===== config.mk =====
export PLATFORM = ihp-sg13g2
export DESIGN_NAME = unidade_controle
export DESIGN_NICKNAME = d
export VERILOG_FILES = /design/src/rtl/processador_pkg.sv /design/src/rtl/unidade_controle.sv
export SDC_FILE = /design/constraint.sdc
export NUM_CORES = 1
export LEC_CHECK = 0
export BUFFER_PORTS_ARGS = -buffer_cell sg13g2_buf_2
export CAP_MARGIN = 10
export CORE_ASPECT_RATIO = 0.9
export CORE_MARGIN = 20
export CORE_UTILIZATION = 55
export DETAILED_ROUTE_END_ITERATION = 8
export PLACE_DENSITY_LB_ADDON = 0.08
export SETUP_SLACK_MARGIN = 0.5
export SYNTH_ARGS = -nofsm -noshare
export SYNTH_HDL_FRONTEND = slang
export SYNTH_SLANG_ARGS = --single-unit
export TNS_END_PERCENT = 100

===== constraint.sdc =====
create_clock -name clock -period 1.65 [get_ports clock]
set_clock_uncertainty 0.05 [all_clocks]
set_input_delay 0.33 -clock clock [delete_from_list [all_inputs] [get_ports clock]]
set_output_delay 0.33 -clock clock [all_outputs]
set_load 0.02 [all_outputs]

===== src/rtl/processador_pkg.sv =====
// processador_pkg: definitions shared by the processor control unit and its ALU.
//   - data and operand widths
//   - 4-bit opcode constants (ALU operations, memory operations and HALT)
//   - control-unit state enumeration
//   - is_alu_op(): true for opcodes that are executed by the ALU
package processador_pkg;

    localparam int DATA_W = 8;
    localparam int OPER_W = 4;

    localparam logic [3:0] OP_CLR   = 4'b0000;
    localparam logic [3:0] OP_ADD   = 4'b0001;
    localparam logic [3:0] OP_SUB   = 4'b0010;
    localparam logic [3:0] OP_MUL   = 4'b0011;
    localparam logic [3:0] OP_DIV   = 4'b0100;
    localparam logic [3:0] OP_AND   = 4'b0101;
    localparam logic [3:0] OP_OR    = 4'b0110;
    localparam logic [3:0] OP_NOT   = 4'b0111;
    localparam logic [3:0] OP_XOR   = 4'b1000;
    localparam logic [3:0] OP_XNOR  = 4'b1001;
    localparam logic [3:0] OP_PASSA = 4'b1010;
    localparam logic [3:0] OP_PASSB = 4'b1011;
    localparam logic [3:0] OP_STORE = 4'b1100;
    localparam logic [3:0] OP_LOADA = 4'b1101;
    localparam logic [3:0] OP_LOADB = 4'b1110;
    localparam logic [3:0] OP_HALT  = 4'b1111;

    typedef enum logic [3:0] {
        S_IDLE   = 4'd0,
        S_FETCH  = 4'd1,
        S_DECODE = 4'd2,
        S_EXEC   = 4'd3,
        S_WB     = 4'd4,
        S_MEM_RD = 4'd5,
        S_MEM_WB = 4'd6,
        S_STORE  = 4'd7,
        S_HALT   = 4'd8
    } estado_t;

    function automatic logic is_alu_op(input logic [3:0] op);
        return (op <= OP_PASSB);
    endfunction

endpackage


===== src/rtl/unidade_controle.sv =====
// unidade_controle: multi-cycle control unit sequencing the 8-bit ALU.
// Fetches instructions from a synchronous ROM, owns registers A/B, drives
// the ALU opcode/enable and moves data between RAM and A/B.
// Ports:
//   clock, reset_n      - clock (rising edge), async active-low reset
//   start               - start execution from PC=0 (only in IDLE/HALT)
//   rom_addr / rom_data - program ROM address (= PC) / instruction (1-cycle latency)
//   ram_addr            - data RAM address (operand of current instruction)
//   ram_wdata / ram_we  - RAM write data / one-cycle write strobe
//   ram_rdata           - RAM read data (1-cycle latency)
//   regA, regB          - register contents (ALU inputs)
//   opcode, operando    - current instruction fields towards the ALU
//   enableULA           - one-cycle ALU enable
//   saidaULA            - registered ALU result
//   ocupado, parado     - busy (outside IDLE/HALT) / halted
//   erro                - sticky divide-by-zero flag
module unidade_controle
    import processador_pkg::*;
#(
    parameter int PC_WIDTH = 4
) (
    input  logic                clock,
    input  logic                reset_n,
    input  logic                start,
    output logic [PC_WIDTH-1:0] rom_addr,
    input  logic [DATA_W-1:0]   rom_data,
    output logic [OPER_W-1:0]   ram_addr,
    output logic [DATA_W-1:0]   ram_wdata,
    output logic                ram_we,
    input  logic [DATA_W-1:0]   ram_rdata,
    output logic [DATA_W-1:0]   regA,
    output logic [DATA_W-1:0]   regB,
    output logic [3:0]          opcode,
    output logic [OPER_W-1:0]   operando,
    output logic                enableULA,
    input  logic [DATA_W-1:0]   saidaULA,
    output logic                ocupado,
    output logic                parado,
    output logic                erro
);

    estado_t             state_q, state_d;
    logic [PC_WIDTH-1:0] pc_q, pc_d;
    logic [DATA_W-1:0]   ir_q, ir_d;
    logic [DATA_W-1:0]   rega_q, rega_d;
    logic [DATA_W-1:0]   regb_q, regb_d;
    logic [DATA_W-1:0]   wdata_q, wdata_d;
    logic                we_q, we_d;
    logic                en_q, en_d;
    logic                erro_q, erro_d;

    logic [3:0] dec_op;
    logic       div_zero;

    assign dec_op   = rom_data[7:4];
    // regB cannot change between DECODE and WB, so the zero test can be
    // re-evaluated in WB instead of being carried in an extra flag.
    assign div_zero = (ir_q[7:4] == OP_DIV) && (regb_q == '0);

    always_comb begin
        state_d = state_q;
        pc_d    = pc_q;
        ir_d    = ir_q;
        rega_d  = rega_q;
        regb_d  = regb_q;
        wdata_d = wdata_q;
        erro_d  = erro_q;
        // strobes are one-cycle pulses, asserted on entry to their state
        we_d    = 1'b0;
        en_d    = 1'b0;

        case (state_q)
            S_IDLE, S_HALT: begin
                if (start) begin
                    pc_d    = '0;
                    rega_d  = '0;
                    regb_d  = '0;
                    erro_d  = 1'b0;
                    state_d = S_FETCH;
                end
            end
            S_FETCH: state_d = S_DECODE;
            S_DECODE: begin
                ir_d = rom_data;
                pc_d = pc_q + PC_WIDTH'(1);
                if (is_alu_op(dec_op)) begin
                    if ((dec_op == OP_DIV) && (regb_q == '0)) begin
                        state_d = S_WB;
                    end else begin
                        state_d = S_EXEC;
                        en_d    = 1'b1;
                    end
                end else begin
                    case (dec_op)
                        OP_STORE: begin
                            state_d = S_STORE;
                            we_d    = 1'b1;
                            wdata_d = saidaULA;
                        end
                        OP_LOADA, OP_LOADB: state_d = S_MEM_RD;
                        default:            state_d = S_HALT;
                    endcase
                end
            end
            S_EXEC: state_d = S_WB;
            S_WB: begin
                if (div_zero) begin
                    rega_d = '1;
                    erro_d = 1'b1;
                end else begin
                    rega_d = saidaULA;
                end
                state_d = S_FETCH;
            end
            S_MEM_RD: state_d = S_MEM_WB;
            S_MEM_WB: begin
                if (ir_q[7:4] == OP_LOADA) rega_d = ram_rdata;
                else                       regb_d = ram_rdata;
                state_d = S_FETCH;
            end
            S_STORE: state_d = S_FETCH;
            default: state_d = S_IDLE;
        endcase
    end

    always_ff @(posedge clock or negedge reset_n) begin
        if (!reset_n) begin
            state_q <= S_IDLE;
            pc_q    <= '0;
            ir_q    <= '0;
            rega_q  <= '0;
            regb_q  <= '0;
            wdata_q <= '0;
            we_q    <= 1'b0;
            en_q    <= 1'b0;
            erro_q  <= 1'b0;
        end else begin
            state_q <= state_d;
            pc_q    <= pc_d;
            ir_q    <= ir_d;
            rega_q  <= rega_d;
            regb_q  <= regb_d;
            wdata_q <= wdata_d;
            we_q    <= we_d;
            en_q    <= en_d;
            erro_q  <= erro_d;
        end
    end

    assign rom_addr  = pc_q;
    assign ram_addr  = ir_q[3:0];
    assign ram_wdata = wdata_q;
    assign ram_we    = we_q;
    assign regA      = rega_q;
    assign regB      = regb_q;
    assign opcode    = ir_q[7:4];
    assign operando  = ir_q[3:0];
    assign enableULA = en_q;
    assign ocupado   = (state_q != S_IDLE) && (state_q != S_HALT);
    assign parado    = (state_q == S_HALT);
    assign erro      = erro_q;

endmodule


Word-level counts from Yosys, hierarchy flattened
Index checks and enable logic that the tools add are counted.

storage, ports and cells
  output and inout port bits = 45
  input bits = 27
  word-level logic and storage cells = 71
  register bits after elaboration = 43

cells by class
  add/sub/neg operators = 1
  $lt $le $gt $ge = 1
  eq/ne operators = 19
  mux-type cells = 22
  reduce and logical (&&, ||, !) cells = 18
  bitwise operators = 1

operators by type and width
  operator             number
  $mux 8               4
  $eq 4x3->1 const B   6
  $pmux 4 s6           1
  $pmux 8 s3           1
  $eq 4x4->1 const B   5
  $pmux 4 s2           2
  $pmux 8 s2           1
  $mux 4               3
  $reduce_and 3->1     4
  $eq 4x2->1 const B   2
  $logic_not 8->1      1
  $mux 1               8
  $ne 2x2->1 const B   4
  $reduce_bool 2->1    3
  $add 4x1->4 const B  1
  $eq 4x1->1 const B   1
  $le 4x4->1 const B   1
  $logic_not 4->1      1
  $ne 4x4->1 const B   1
  $reduce_bool 4->1    1
  $reduce_or 2->1      2
  $logic_and 1x1->1    3
  $mux 3               1
  $reduce_bool 3->1    1
  other kinds (4)      4

Depth between registers and ports, before layout
Gate-level depths: netlist (run 1).

  depth after elaboration = 5
  depth in mapped cells = 6
  gate-level depth less buffers = 4

Least setup slack after synthesis (run 1)
No wires, ideal clock.

  kind = reg2reg
  start point = register ir_q[6]
  end point = register rega_q[0] (netlist: regA[0])
  buffers on the path = 1
  setup time = 0.125 ns
  arrival time = 0.910 ns
  stages on the path, launching flop included = 6
  path slack = 0.565 ns
  clock period less this slack = 1.085 ns
  data required time = 1.475 ns
  path through = dfrbpq_1 -> nor2b_1 -> nand2_1 -> a221oi_1 -> buf_2 -> o21ai_1

on the way
  word-level cells in the longest chain between the ends = 4
  elaborated cells between the ends (all ways) = 7
  classes of those cells = eq/ne (3); mux (2); reduce/logical (2)

ends and longest elaborated chain
  item                    line                     source
  start, declared         unidade_controle.sv:44   logic [DATA_W-1:0] ir_q, ir_d;
  start signal, assigned  unidade_controle.sv:140  ir_q <= ir_d;
  $eq 4x3->1              unidade_controle.sv:58   assign div_zero = (ir_q[7:4] == OP_DIV) && (regb_q == '0);
  $logic_and 1x1->1       unidade_controle.sv:58
  $mux 8                  unidade_controle.sv:107  if (div_zero) begin
  $pmux 8 s3              unidade_controle.sv:72   case (state_q)
  end signal, assigned    unidade_controle.sv:141  rega_q <= rega_d;
  end, declared           unidade_controle.sv:45   logic [DATA_W-1:0] rega_q, rega_d;

Several ways; a longest one is shown, not always the timed one.
A chain may end at the register's enable or synchronous reset.

Worst setup path in the final report (run 1)
  start point = register state_q[1]
  end point = output port ocupado

on the way
  word-level cells in the longest chain between the ends = 2
  elaborated cells between the ends (all ways) = 3
  classes of those cells = eq/ne (1); reduce/logical (2)

ends and longest elaborated chain
  item                                             line                     source
  start, declared                                  unidade_controle.sv:42   estado_t state_q, state_d;
  start signal, assigned                           unidade_controle.sv:138  state_q <= state_d;
  $ne 4x4->1 or $reduce_bool 4->1 (tied branches)  unidade_controle.sv:159  assign ocupado = (state_q != S_IDLE) && (state_q != S_HALT);
  $logic_and 1x1->1 (*)                            unidade_controle.sv:159
  end, declared                                    unidade_controle.sv:37   output logic ocupado,

Mark *: on every way between the ends. The rest lies on a longest branch, timed or not.

==> results of run 1 <==
## power by group
| group | total, mW | internal [mW] | switching (mW) |
|---|---|---|---|
| Clock | 0.438 | 0.209 | 0.229 |
| Combinational | 1.57 | 0.739 | 0.832 |
| Sequential | 2.12 | 1.94 | 0.181 |
| Total | 4.13 | 2.89 | 1.24 |
## cells by family (layout without fill, tap and decap cells)
kind of cell,count (synthesis),in the layout,share of synthesized area
mux,17,17,0.0825
flops,43,43,0.564
simple gates,63,63,0.163
buf+inv,41,166,0.0757
xor+xnor,3,3,0.0117
compound gates,36,36,0.104
## synthesized netlist by cell type
| cell type | instances | area share |
|---|---|---|
| dfrbpq_1 | 43 | 0.56 |
| inv_1 | 29 | 0.042 |
| o21ai_1 | 18 | 0.044 |
| mux2_1 | 17 | 0.083 |
| nand3_1 | 12 | 0.029 |
| nor3_1 | 10 | 0.024 |
| a221oi_1 | 9 | 0.035 |
| nand2_1 | 9 | 0.017 |
| and2_1 | 6 | 0.015 |
| buf_1 | 5 | 0.0097 |
| nand2b_1 | 5 | 0.012 |
| a21oi_1 | 4 | 0.0097 |
| buf_2 | 4 | 0.0097 |
| nor2_1 | 4 | 0.0078 |
| a22oi_1 | 3 | 0.0087 |
| nand4_1 | 3 | 0.0087 |
| nor2b_1 | 3 | 0.0073 |
| nor4_1 | 3 | 0.0087 |
| nor4_2 | 3 | 0.017 |
| a21o_1 | 2 | 0.0068 |
| buf_4 | 2 | 0.0078 |
| or2_1 | 2 | 0.0049 |
| xnor2_1 | 2 | 0.0078 |
| buf_8 | 1 | 0.0063 |
| nand2b_2 | 1 | 0.0039 |
| nand3b_1 | 1 | 0.0034 |
| nor2_2 | 1 | 0.0029 |
| xor2_1 | 1 | 0.0039 |
## metrics by stage
| step | hold WS, ns | cells | power [mW] |
|---|---|---|---|
| finish | 0.226 | 328 | 4.13 |
| global route | 0.214 | 328 | 4.32 |
| CTS | 0.214 | 318 | 4.06 |
| detailed placement | 0.243 | 279 | 3.41 |
| global placement | 0.240 | 279 | 3.38 |
| floorplan | 0.287 | 203 | 2.95 |
## critical path, stage by stage (launching register included)
cell      delay [ns]
dfrbpq_2        0.20
buf_8           0.08
nor3_2          0.10
buf_2           0.11
buf_1           0.08
inv_2           0.04
buf_8           0.08
## metal layers
metal	part of all wire	up-vias
Metal1	-	981
Metal2	0.56	833
Metal3	0.42	53
Metal4	0.022	0
Metal5	0	-
## state kept, by name, summed over array words and instances (netlist names), 4 cells and up
signal and flops:
regA 8, ir_q 8, rom_addr 4, regB 8, ram_wdata 8, state_q 4
## worst max-delay path by stage
stage | end | depth (start not counted) | startpoint | slack (ns)
final | ocupado | 6 | state_q[1] | 0.36
after global routing | parado | 5 | state_q[1] | 0.30
after CTS | ocupado | 5 | state_q[2] | 0.40
after detailed placement | ram_wdata[1] | 6 | rom_data[6] | 0.30
after global placement | ram_wdata[0] | 6 | rom_data[6] | 0.34
after floorplan | regA[0] | 5 | ir_q[6] | 0.57
## final cells by class
cell class,instances,area (um^2)
timing repair buffer,123,1150
clock inverter,5,27.2
multi-input combinational,119,1420
fill,229,1200
sequential,43,2110
inverter,29,160
clock buffer,9,131
## what timing repair did
item,4_1_cts,5_1_grt
endpoints found under the setup margin,33,38
setup buffers,25,10
pin swaps,7,7
gates resized for setup,19,10
==> PnR_summary.wiki, run 1 <==
{| class="wikitable"
! Metric !! Value
|-
| Metal2 Resource Use GR || 0.203
|-
| Crit path required time || between 1 and 1.5 ns
|-
| Number of cells on the worst hold path || 3
|-
| Drt first pass iters || 4
|-
| Worst setup path category || reg -> out
|-
| Area enclosed by the die boundary || roughly 15,000 um^2
|-
| Number of distinct library cells after synthesis || 28
|-
| Number of cells on the worst reg-to-reg path || 12
|-
| Number of top-level design ports || slightly above 70
|-
| Maximum vdd ir drop || slightly above 8 mV
|-
| Period minus WS final || 1.29 ns
|-
| Layout Cell Area excl Fill || 5000 um^2
|-
| Area inside the core boundary || roughly 6200 um^2
|-
| Slew headroom || 0.919
|-
| Initial standard-cell utilization of the core || 0.602
|-
| Number of violations of the max-capacitance limit || 0
|-
| # H-tree levels || 3
|-
| Number of max-fanout violations in the final report || 0
|-
| Metal3 routing resource usage after global routing || 0.120
|-
| Result of the run || completed
|-
| GRT Max-Usage Layer || Metal2
|-
| Unrepaired setup endpoints after global routing || true
|-
| Worst skew pair latency || 0.23 ns
|-
| Overall global routing resource usage || 0.0783
|-
| Count of routing violations after the opening detailed-route iteration || 96
|-
| Max Buffers Root-to-Sink || 2
|-
| Maximum number of pins on one net before global-route repair || 9
|-
| Share of cells above drive strength 1 || 0.351
|-
| Final hold violations || 0
|-
| Worst reg2reg path endpoint || erro
|-
| Start of the worst register-to-register path || state_q[1]
|-
| Count of inserted tapcells || 0
|-
| Leading cell type in the layout, fill and taps excluded || buf_2
|-
| Die height || 118 um
|-
| R2R setup slack || between 0.3 and 0.4 ns
|-
| Total number of clock tree sinks || 43
|-
| Data arrival time of the critical path || just over 0.9 ns
|-
| Std cell rows || 19
|-
| Number of vias per cell after detailed routing || 5.69
|-
| Type of origin of the critical path || flop
|-
| Port bufs || 71
|-
| Static leakage power || around 120 nW
|-
| Fin nets || 352
|-
| Count of final max-slew check failures || 0
|-
| Inserted Clock Buffers || 9
|-
| Via count of the first global-routing pass || 1,856
|-
| Seq/Total Area, Yosys || 0.564
|-
| Tightest Hold Check Type || in -> reg
|-
| Global-route wire length before repair || 12,800 um
|-
| Drt drc || 0
|-
| N_diodes || 0
|-
| Worst hold path endpoint || regB[2]
|-
| Amount of wire on Metal3 after detailed routing || about 3600 um
|-
| Total routed wirelength || about 8600 um
|-
| Fmax || between 700 and 800 MHz
|-
| Leading cell types in the layout, fill and taps excluded || buf_2 (76), dfrbpq_1 (39), buf_1 (39), inv_1 (33), o21ai_1 (18)
|-
| Count of warnings emitted by yosys || 1
|-
| Antenna-violating nets left || 0
|-
| Cell area after technology mapping || roughly 3700 um^2
|-
| WL Metal4 || about 190 um
|-
| Avg Inst Size Synth || roughly 18 um^2
|-
| Synth Net Count || between 200 and 250
|-
| Layout Area Growth over Synthesis || 33.8%
|-
| Setup violations, final || 0
|-
| Final critical-path share of the clock period || 0.784
|-
| Fin util || 0.806
|-
| TritonCTS clock tree || done
|-
| Critical Path Fanout Max || 6
|-
| Clock input transition at the sequential cells of the worst setup and hold paths || 0.05 ns
|-
| Vias || 1,867
|-
| Number of standard cells after synthesis || ~200
|-
| Actual transition at the worst max-transition pin || a little over 0.2 ns
|-
| Power Density || 827 nW/um^2
|-
| Post-placement worst setup slack || 0.300 ns
|-
| Initial antenna violation count || 0
|-
| Metal4 Track Usage GR || 0
|-
| Detailed placer's ending HPWL || ~6400 um
|-
| Placed standard-cell area || approximately 4400 um^2
|-
| Startpoint of the most critical hold path || ram_rdata[2]
|-
| Total congestion overflow || 0
|-
| Final-layout setup total negative slack || 0 ns
|-
| Hold Buf Count CTS || 0
|-
| Setup crit end kind || output port
|-
| Synth Register Bits || between 40 and 50
|-
| Horizontal extent of the die || 127 um
|-
| Root cell of the clock tree || buf_4
|-
| Routability congestion estimate from global placement || about 0.52
|-
| Worst setup slack after layout || roughly 0.36 ns
|-
| Metal2 layer wirelength in the final routing || around 4800 um
|-
| Average wire per cell in the routed design || 26.3 um
|}
Note: power is estimated with default switching activity, not from simulation.
==> run 2: changes to the inputs <==
--- a/config.mk
+++ b/config.mk
@@ -9,7 +9,7 @@
 export CAP_MARGIN = 10
 export CORE_ASPECT_RATIO = 0.9
 export CORE_MARGIN = 20
-export CORE_UTILIZATION = 55
+export CORE_UTILIZATION = 51
 export DETAILED_ROUTE_END_ITERATION = 8
 export PLACE_DENSITY_LB_ADDON = 0.08
 export SETUP_SLACK_MARGIN = 0.5
==> constraint.sdc (replaced) <==
create_clock -name clock -period 1.2 [get_ports clock]
set_clock_uncertainty 0.05 [all_clocks]
set_input_delay 0.24 -clock clock [delete_from_list [all_inputs] [get_ports clock]]
set_output_delay 0.24 -clock clock [all_outputs]
set_load 0.02 [all_outputs]
==> PnR_summary.wiki, run 2 (synthesized netlist as in run 1, its figures left out) <==
{| class="wikitable"
! Metric !! Value
|-
| Number of violations of the max-capacitance limit || 0 (unchanged)
|-
| Die height || 121 um (was 118 um)
|-
| Count of routing violations after the opening detailed-route iteration || 115 (was 96)
|-
| Period minus WS final || 1.15 ns
|-
| Antenna-violating nets left || 0 (unchanged)
|-
| Overall global routing resource usage || 0.0859 (was 0.0783)
|-
| Drt drc || 0 (unchanged)
|-
| Fmax || about 870 MHz
|-
| Count of final max-slew check failures || 0 (unchanged)
|-
| Filler cell count || 175 (was 229)
|-
| Largest stage delay on the critical path || 0.20 ns (about the same)
|-
| Std cell rows || 20 (was 19)
|-
| Initial standard-cell utilization of the core || 0.551 (was 0.602)
|-
| Clock group share of total power || 0.093 (was 0.106)
|-
| Leading cell type in the layout, fill and taps excluded || buf_1 (was buf_2)
|-
| Horizontal extent of the die || 130 um (was 127 um)
|-
| Number of max-fanout violations in the final report || 0 (unchanged)
|-
| Metal3 routing resource usage after global routing || 0.124 (was 0.120)
|-
| TritonCTS clock tree || done (unchanged)
|-
| Part of the power in registers || 0.442 (was 0.514)
|-
| Final hold violations || 0 (unchanged)
|-
| Number of vias per cell after detailed routing || 5.66 (was 5.69)
|-
| Average wire per cell in the routed design || 27.5 um (was 26.3 um)
|-
| Unrepaired setup endpoints after global routing || true (unchanged)
|-
| Worst skew pair latency || 0.24 ns (was 0.23 ns)
|-
| Setup crit end kind || output port (unchanged)
|-
| Buf+Inv Stages, Crit Path || 4 (was 5)
|-
| Slew headroom || 0.910 (was 0.919)
|-
| N_diodes || 0 (unchanged)
|-
| Inserted Clock Buffers || 9 (unchanged)
|-
| Metal4 Track Usage GR || 0 (unchanged)
|-
| Tightest Hold Check Type || in -> reg (unchanged)
|-
| Drt first pass iters || 4 (unchanged)
|-
| Type of origin of the critical path || flop (unchanged)
|-
| Switch share || 0.283 (was 0.301)
|-
| PnR Total Power || 7.00 mW (was 4.13 mW)
|-
| Metal2 Resource Use GR || 0.238 (was 0.203)
|-
| Detailed placer's ending HPWL || 6370 um (was 6350 um)
|-
| Root cell of the clock tree || buf_4 (unchanged)
|-
| Clock input transition at the sequential cells of the worst setup and hold paths || 0.05 ns (about the same)
|-
| Total routed wirelength || 9850 um (was 8620 um)
|-
| Reported net switching power || 1.98 mW (was 1.24 mW)
|-
| Area inside the core boundary || 6790 um^2 (was 6210 um^2)
|-
| Port bufs || 71 (unchanged)
|-
| Static leakage power || 123 nW (was 117 nW)
|-
| Internal Pwr Total || 5.02 mW (was 2.89 mW)
|-
| Actual transition at the worst max-transition pin || 0.226 ns (was 0.203 ns)
|-
| Count of inserted tapcells || 0 (unchanged)
|-
| Portion of total power attributed to combinational logic || 0.466 (was 0.380)
|-
| Leading cell types in the layout, fill and taps excluded || buf_1 (56), buf_8 (55), buf_2 (38), dfrbpq_2 (38), inv_1 (32) (was buf_2 (76), dfrbpq_1 (39), buf_1 (39), inv_1 (33), o21ai_1 (18))
|-
| Area enclosed by the die boundary || 15,800 um^2 (was 15,000 um^2)
|-
| Maximum number of pins on one net before global-route repair || 9 (unchanged)
|-
| Maximum vdd ir drop || 12.4 mV (was 8.29 mV)
|-
| Worst setup path category || reg -> out (unchanged)
|-
| Data arrival time of the critical path || 0.86 ns (was 0.91 ns)
|-
| Cell family with the largest share of critical-path delay || buffers and inverters (unchanged)
|-
| Layout Area Growth over Synthesis || 62.3% (was 33.8%)
|-
| Power Density || 1150 nW/um^2 (was 827 nW/um^2)
|-
| Global-route wire length before repair || 14,800 um (was 12,800 um)
|-
| Crit path required time || 0.91 ns (was 1.27 ns)
|-
| Fin nets || 380 (was 352)
|-
| Slowest cell on the critical path || dfrbpq_2 (unchanged)
|-
| GRT Max-Usage Layer || Metal2 (unchanged)
|-
| # H-tree levels || 3 (unchanged)
|-
| Final critical-path share of the clock period || 0.957
|-
| Max Buffers Root-to-Sink || 2 (unchanged)
|-
| Initial antenna violation count || 0 (unchanged)
|-
| Setup violations, final || 0 (unchanged)
|-
| Via count of the first global-routing pass || 2,078 (was 1,856)
|-
| Routability congestion estimate from global placement || 0.558 (was 0.524)
|-
| Series of cell instances along the critical path || buf_8 -> nor3_2 -> buf_2 -> inv_4 -> buf_8 (was buf_8 -> nor3_2 -> buf_2 -> buf_1 -> inv_2 -> buf_8)
|-
| Total congestion overflow || 0 (unchanged)
|-
| Critical path's most frequent cell || buf_8 (unchanged)
|-
| Total number of clock tree sinks || 43 (unchanged)
|-
| Number of top-level design ports || 72 (unchanged)
|-
| Minimum hold slack || 0.133 ns (was 0.226 ns)
|-
| Critical Path Fanout Max || 7 (was 6)
|-
| Vias || 2,028 (was 1,867)
|-
| Share of cells above drive strength 1 || 0.478 (was 0.351)
|-
| Result of the run || completed (unchanged)
|}
==> run 2: cell count changes in the layout (fill, tap and decap cells not counted), sizes merged <==
cell and change:
buf +30
==> run 2: worst reg2reg max path, stage by stage (launching register included) <==
cell and delay (ns):
dfrbpq_2 0.21, buf_8 0.08, nand2b_2 0.11, nor4_2 0.19, buf_1 0.12, buf_2 0.09, a22oi_1 0.10, a21oi_1 0.08
==> run 2: metal layers <==
metal,share of wire,routed length [um],up-vias
Metal3,0.41,3990,47
Metal1,-,-,1037
Metal5,0,0,-
Metal4,0.032,318,0
Metal2,0.56,5540,944
==> run 2: final cells by class <==
type,count,area (um^2),share of cell area
Clock buffer,11,145,0.0239
Multi-Input combinational cell,119,1460,0.240
Sequential cell,43,2180,0.359
Timing Repair Buffer,151,2090,0.345
Clock inverter,5,27.2,0.00449
Inverter,29,169,0.0278
==> run 2: repair_timing <==
item / in CTS / in global routing
setup endpoints to repair: 88 / 88
resized for setup: 97 / 13
pin swaps: 20 / 17
endpoints found under the hold margin: 0 / 0
setup buffers: 42 / 15
hold buffers: 0 / 0
==> run 2: path summary, 6_finish.rpt <==
path,from,to,slack [ns],cells past startpoint
setup / recovery,state_q[1],ocupado,0.05,5
hold / removal,ram_rdata[3],regB[3],0.13,3
setup reg to reg,state_q[0],state_q[0],0.06,7
hold reg to reg,rom_addr[1],rom_addr[1],0.26,1
max in group asynchronous,reset_n,regB[7],0.55,3
min in group asynchronous,reset_n,ram_wdata[6],0.19,1
==> run 2: through the flow <==
step                      area, um^2  TNS, ns  setup WS [ns]  cells  utilization
after detailed placement        4530        0         0.0773    285        0.667
after global placement          4530        0          0.107    285        0.667
after floorplan                 3840        0          0.180    203            -
final                           6070        0         0.0515    358        0.894
after global routing            6070  -0.0142        -0.0106    358        0.894
after CTS                       5830        0         0.0559    343        0.859
==> run 2: power by group through the flow <==
stage	clock network (mW)	registers (mW)	logic, mW
CTS	0.647	3.07	3.03
finish	0.650	3.09	3.26
global route	0.714	3.13	3.45
floorplan	0	3.15	1.03
global placement	0	2.93	1.85
detailed placement	0	2.95	1.87
==> run 3: changes to the inputs <==
--- a/config.mk
+++ b/config.mk
@@ -5,11 +5,12 @@
 export SDC_FILE = /design/constraint.sdc
 export NUM_CORES = 1
 export LEC_CHECK = 0
+export ABC_AREA = 1
 export BUFFER_PORTS_ARGS = -buffer_cell sg13g2_buf_2
 export CAP_MARGIN = 10
 export CORE_ASPECT_RATIO = 0.9
 export CORE_MARGIN = 20
-export CORE_UTILIZATION = 51
+export CORE_UTILIZATION = 52
 export DETAILED_ROUTE_END_ITERATION = 8
 export PLACE_DENSITY_LB_ADDON = 0.08
 export SETUP_SLACK_MARGIN = 0.5
==> PnR_summary.wiki, run 3 <==
{| class="wikitable"
! Metric !! Value
|-
| Slew headroom || 0.896 (was 0.910)
|-
| Area fraction of the dominant cell type after synthesis || 0.557 (was 0.564)
|-
| Number of cells on the worst hold path || 2 (was 3)
|-
| Routability congestion estimate from global placement || 0.540 (was 0.558)
|-
| Timing startpoint of the critical path || state_q[1] (unchanged)
|-
| Critical Path Fanout Max || 8 (was 7)
|-
| Inserted Clock Buffers || 9 (unchanged)
|-
| N_diodes || 0 (unchanged)
|-
| Critical path's most frequent cell || buf_16 (was buf_8)
|-
| Period minus WS final || 1.14 ns (was 1.15 ns)
|-
| Seq/Total Area, Yosys || 0.557 (was 0.564)
|-
| Number of max-fanout violations in the final report || 0 (unchanged)
|-
| Count of final max-slew check failures || 0 (unchanged)
|-
| Count of routing violations after the opening detailed-route iteration || 317 (was 115)
|-
| Placed standard-cell area || 4600 um^2 (was 4530 um^2)
|-
| Power Density || 1280 nW/um^2 (was 1150 nW/um^2)
|-
| Cell area after technology mapping || 3780 um^2 (was 3740 um^2)
|-
| Leading cell types in the layout, fill and taps excluded || buf_1 (60), buf_8 (50), dfrbpq_2 (41), nand2_2 (40), buf_2 (34) (was buf_1 (56), buf_8 (55), buf_2 (38), dfrbpq_2 (38), inv_1 (32))
|-
| # H-tree levels || 3 (unchanged)
|-
| Minimum hold slack || 0.150 ns (was 0.133 ns)
|-
| Type of origin of the critical path || flop (unchanged)
|-
| Port bufs || 71 (unchanged)
|-
| Final-layout setup total negative slack || 0 ns (unchanged)
|-
| Largest stage delay on the critical path || 0.22 ns (was 0.20 ns)
|-
| Count of placed standard cells in the final layout, fillers left out || 408 (was 358)
|-
| Antenna-violating nets left || 0 (unchanged)
|-
| R2R setup slack || 0.06 ns (about the same)
|-
| Layout Area Growth over Synthesis || 68.2% (was 62.3%)
|-
| Std cell rows || 20 (unchanged)
|-
| Share of cells above drive strength 1 || 0.544 (was 0.478)
|-
| Largest area contributor in the synthesized netlist || dfrbpq_1 (unchanged)
|-
| Total routed wirelength || 13,600 um (was 9850 um)
|-
| Layout Cell Area excl Fill || 6360 um^2 (was 6070 um^2)
|-
| Fin util || 0.942 (was 0.894)
|-
| Number of violations of the max-capacitance limit || 0 (unchanged)
|-
| Number of vias per cell after detailed routing || 6.26 (was 5.66)
|-
| Initial antenna violation count || 0 (unchanged)
|-
| Number of standard cells after synthesis || 250 (was 203)
|-
| Number of top-level design ports || 72 (unchanged)
|-
| Top cells by instance count after synthesis || nand2_1 (69), dfrbpq_1 (43), inv_1 (27), nor2_1 (27), o21ai_1 (17) (was dfrbpq_1 (43), inv_1 (29), o21ai_1 (18), mux2_1 (17), nand3_1 (12))
|-
| Number of distinct library cells after synthesis || 19 (was 28)
|-
| Maximum number of pins on one net before global-route repair || 9 (unchanged)
|-
| Maximum vdd ir drop || 17.6 mV (was 12.4 mV)
|-
| Register area || 2180 um^2 (about the same)
|-
| Leading cell type in the layout, fill and taps excluded || buf_1 (unchanged)
|-
| Unrepaired setup endpoints after global routing || true (unchanged)
|-
| Count of warnings emitted by yosys || 1 (unchanged)
|-
| Series of cell instances along the critical path || inv_2 -> nor2_2 -> nand2_2 -> buf_1 -> buf_8 -> buf_16 -> buf_16 -> inv_8 -> nand3_1 -> o21ai_1 (was buf_8 -> nor3_2 -> buf_2 -> inv_4 -> buf_8)
|-
| Most numerous cell in the Yosys netlist || nand2_1 (was dfrbpq_1)
|-
| Drt first pass iters || 5 (was 4)
|-
| Clock input transition at the sequential cells of the worst setup and hold paths || 0.05 ns (about the same)
|-
| Initial standard-cell utilization of the core || 0.560 (was 0.551)
|-
| Start of the worst register-to-register path || state_q[1] (was state_q[0])
|-
| Area used by multi-input combinational logic || 1650 um^2 (was 1460 um^2)
|-
| Overall global routing resource usage || 0.0978 (was 0.0859)
|-
| Area inside the core boundary || 6750 um^2 (was 6790 um^2)
|-
| Setup violations, final || 0 (unchanged)
|-
| Global-route wire length before repair || 16,500 um (was 14,800 um)
|-
| Via count of the first global-routing pass || 2,252 (was 2,078)
|-
| Tightest Hold Check Type || in -> reg (unchanged)
|-
| Worst hold path endpoint || ir_q[3] (was regB[3])
|-
| Data arrival time of the critical path || 1.19 ns (was 0.86 ns)
|-
| Total placed cells including tap cells || 333 (was 285)
|-
| Fmax || 875 MHz (was 871 MHz)
|-
| Total number of clock tree sinks || 43 (unchanged)
|-
| Crit path required time || 1.25 ns (was 0.91 ns)
|-
| Count of inserted tapcells || 0 (unchanged)
|-
| Startpoint of the most critical hold path || rom_data[3] (was ram_rdata[3])
|-
| Number of cells on the worst reg-to-reg path || 10 (was 7)
|-
| Die height || 121 um (about the same)
|-
| Root cell of the clock tree || buf_4 (unchanged)
|-
| Filler cell count || 125 (was 175)
|-
| Fin nets || 430 (was 380)
|-
| Area enclosed by the die boundary || 15,700 um^2 (was 15,800 um^2)
|-
| Synth Net Count || 277 (was 230)
|-
| Largest cells by area after synthesis || dfrbpq_1 (56%), nand2_1 (13%), nor2_1 (5.2%) (was dfrbpq_1 (56%), mux2_1 (8.3%), o21ai_1 (4.4%))
|-
| Final hold violations || 0 (unchanged)
|-
| TritonCTS clock tree || done (unchanged)
|-
| Synth Register Bits || 43 (unchanged)
|-
| Result of the run || completed (unchanged)
|-
| Worst skew pair latency || 0.23 ns (was 0.24 ns)
|-
| Drt drc || 0 (unchanged)
|-
| Final critical-path share of the clock period || 0.952 (was 0.957)
|-
| Most used flip-flop cell after synthesis || dfrbpq_1 (unchanged)
|-
| Slowest cell on the critical path || dfrbpq_2 (unchanged)
|-
| Static leakage power || 115 nW (was 123 nW)
|-
| Total congestion overflow || 0 (unchanged)
|-
| Average wire per cell in the routed design || 33.3 um (was 27.5 um)
|-
| Max Buffers Root-to-Sink || 2 (unchanged)
|-
| Worst reg2reg path endpoint || rom_addr[1] (was state_q[0])
|-
| Detailed placer's ending HPWL || 6430 um (was 6370 um)
|-
| Avg Inst Size Synth || 15.1 um^2 (was 18.4 um^2)
|-
| Horizontal extent of the die || 130 um (about the same)
|-
| Vias || 2,554 (was 2,028)
|-
| Actual transition at the worst max-transition pin || 0.260 ns (was 0.226 ns)
|-
| Setup crit end kind || flop (was output port)
|-
| Worst setup path category || reg -> reg (was reg -> out)
|}
[run 3: worst max-delay path by stage]
| stage | to | cells past startpoint |
|---|---|---|
| CTS | parado | 4 |
| global route | rom_addr[1] | 10 |
| global placement | ram_wdata[5] | 6 |
| floorplan | ram_wdata[0] | 8 |
| finish | rom_addr[1] | 10 |
| detailed placement | ram_wdata[2] | 6 |
[run 3: kinds of logic (layout without fill, tap and decap cells)]
family / after synthesis / count (layout) / share of synthesized area
and+or+nand+nor: 135 / 135 / 0.283
DFF: 43 / 43 / 0.557
buffers and inverters: 38 / 196 / 0.0687
muxes: 4 / 4 / 0.0192
AOI/OAI and AO/OA: 30 / 30 / 0.0720
[run 3: per-stage QoR]
stage | power [mW] | setup WS (ns)
floorplan | 4.39 | 0.216
global placement | 5.14 | 0.106
detailed placement | 5.19 | 0.0682
CTS | 7.45 | 0.167
global route | 8.40 | 0.00730
finish | 8.14 | 0.0574
[run 3: what timing repair did]
action                                  in CTS  in global routing
pin swaps                                   18                 18
setup buffers                               47                 12
hold buffers                                 0                  0
resized for setup                          125                 24
endpoints found under the setup margin      88                 88
[run 3: layout make-up]
cell class	count	share of cell area
Sequential cell	43	0.343
Timing Repair Buffer	151	0.340
Multi-Input combinational cell	169	0.259
Inverter	29	0.0300
Clock buffer	11	0.0228
Clock inverter	5	0.00428
[run 3: routing by layer]
metal,vias up,routed length [um],track usage
Metal5,-,15,0
Metal4,6,1670,0.00188
Metal3,219,5110,0.135
Metal2,1205,6780,0.277
Metal1,1124,-,-
[run 3: worst max-delay path: cells and delay by family, from the launching register on]
kind	cells	cell delay, ns
DFF	1	0.22
buffers and inverters	6	0.39
and+or+nand+nor	3	0.26
AOI/OAI and AO/OA	1	0.08
[run 3: where the power goes]
group	internal, mW	total [mW]	switching [mW]
registers	2.87	3.30	0.429
logic	2.25	4.16	1.91
clock network	0.308	0.688	0.380
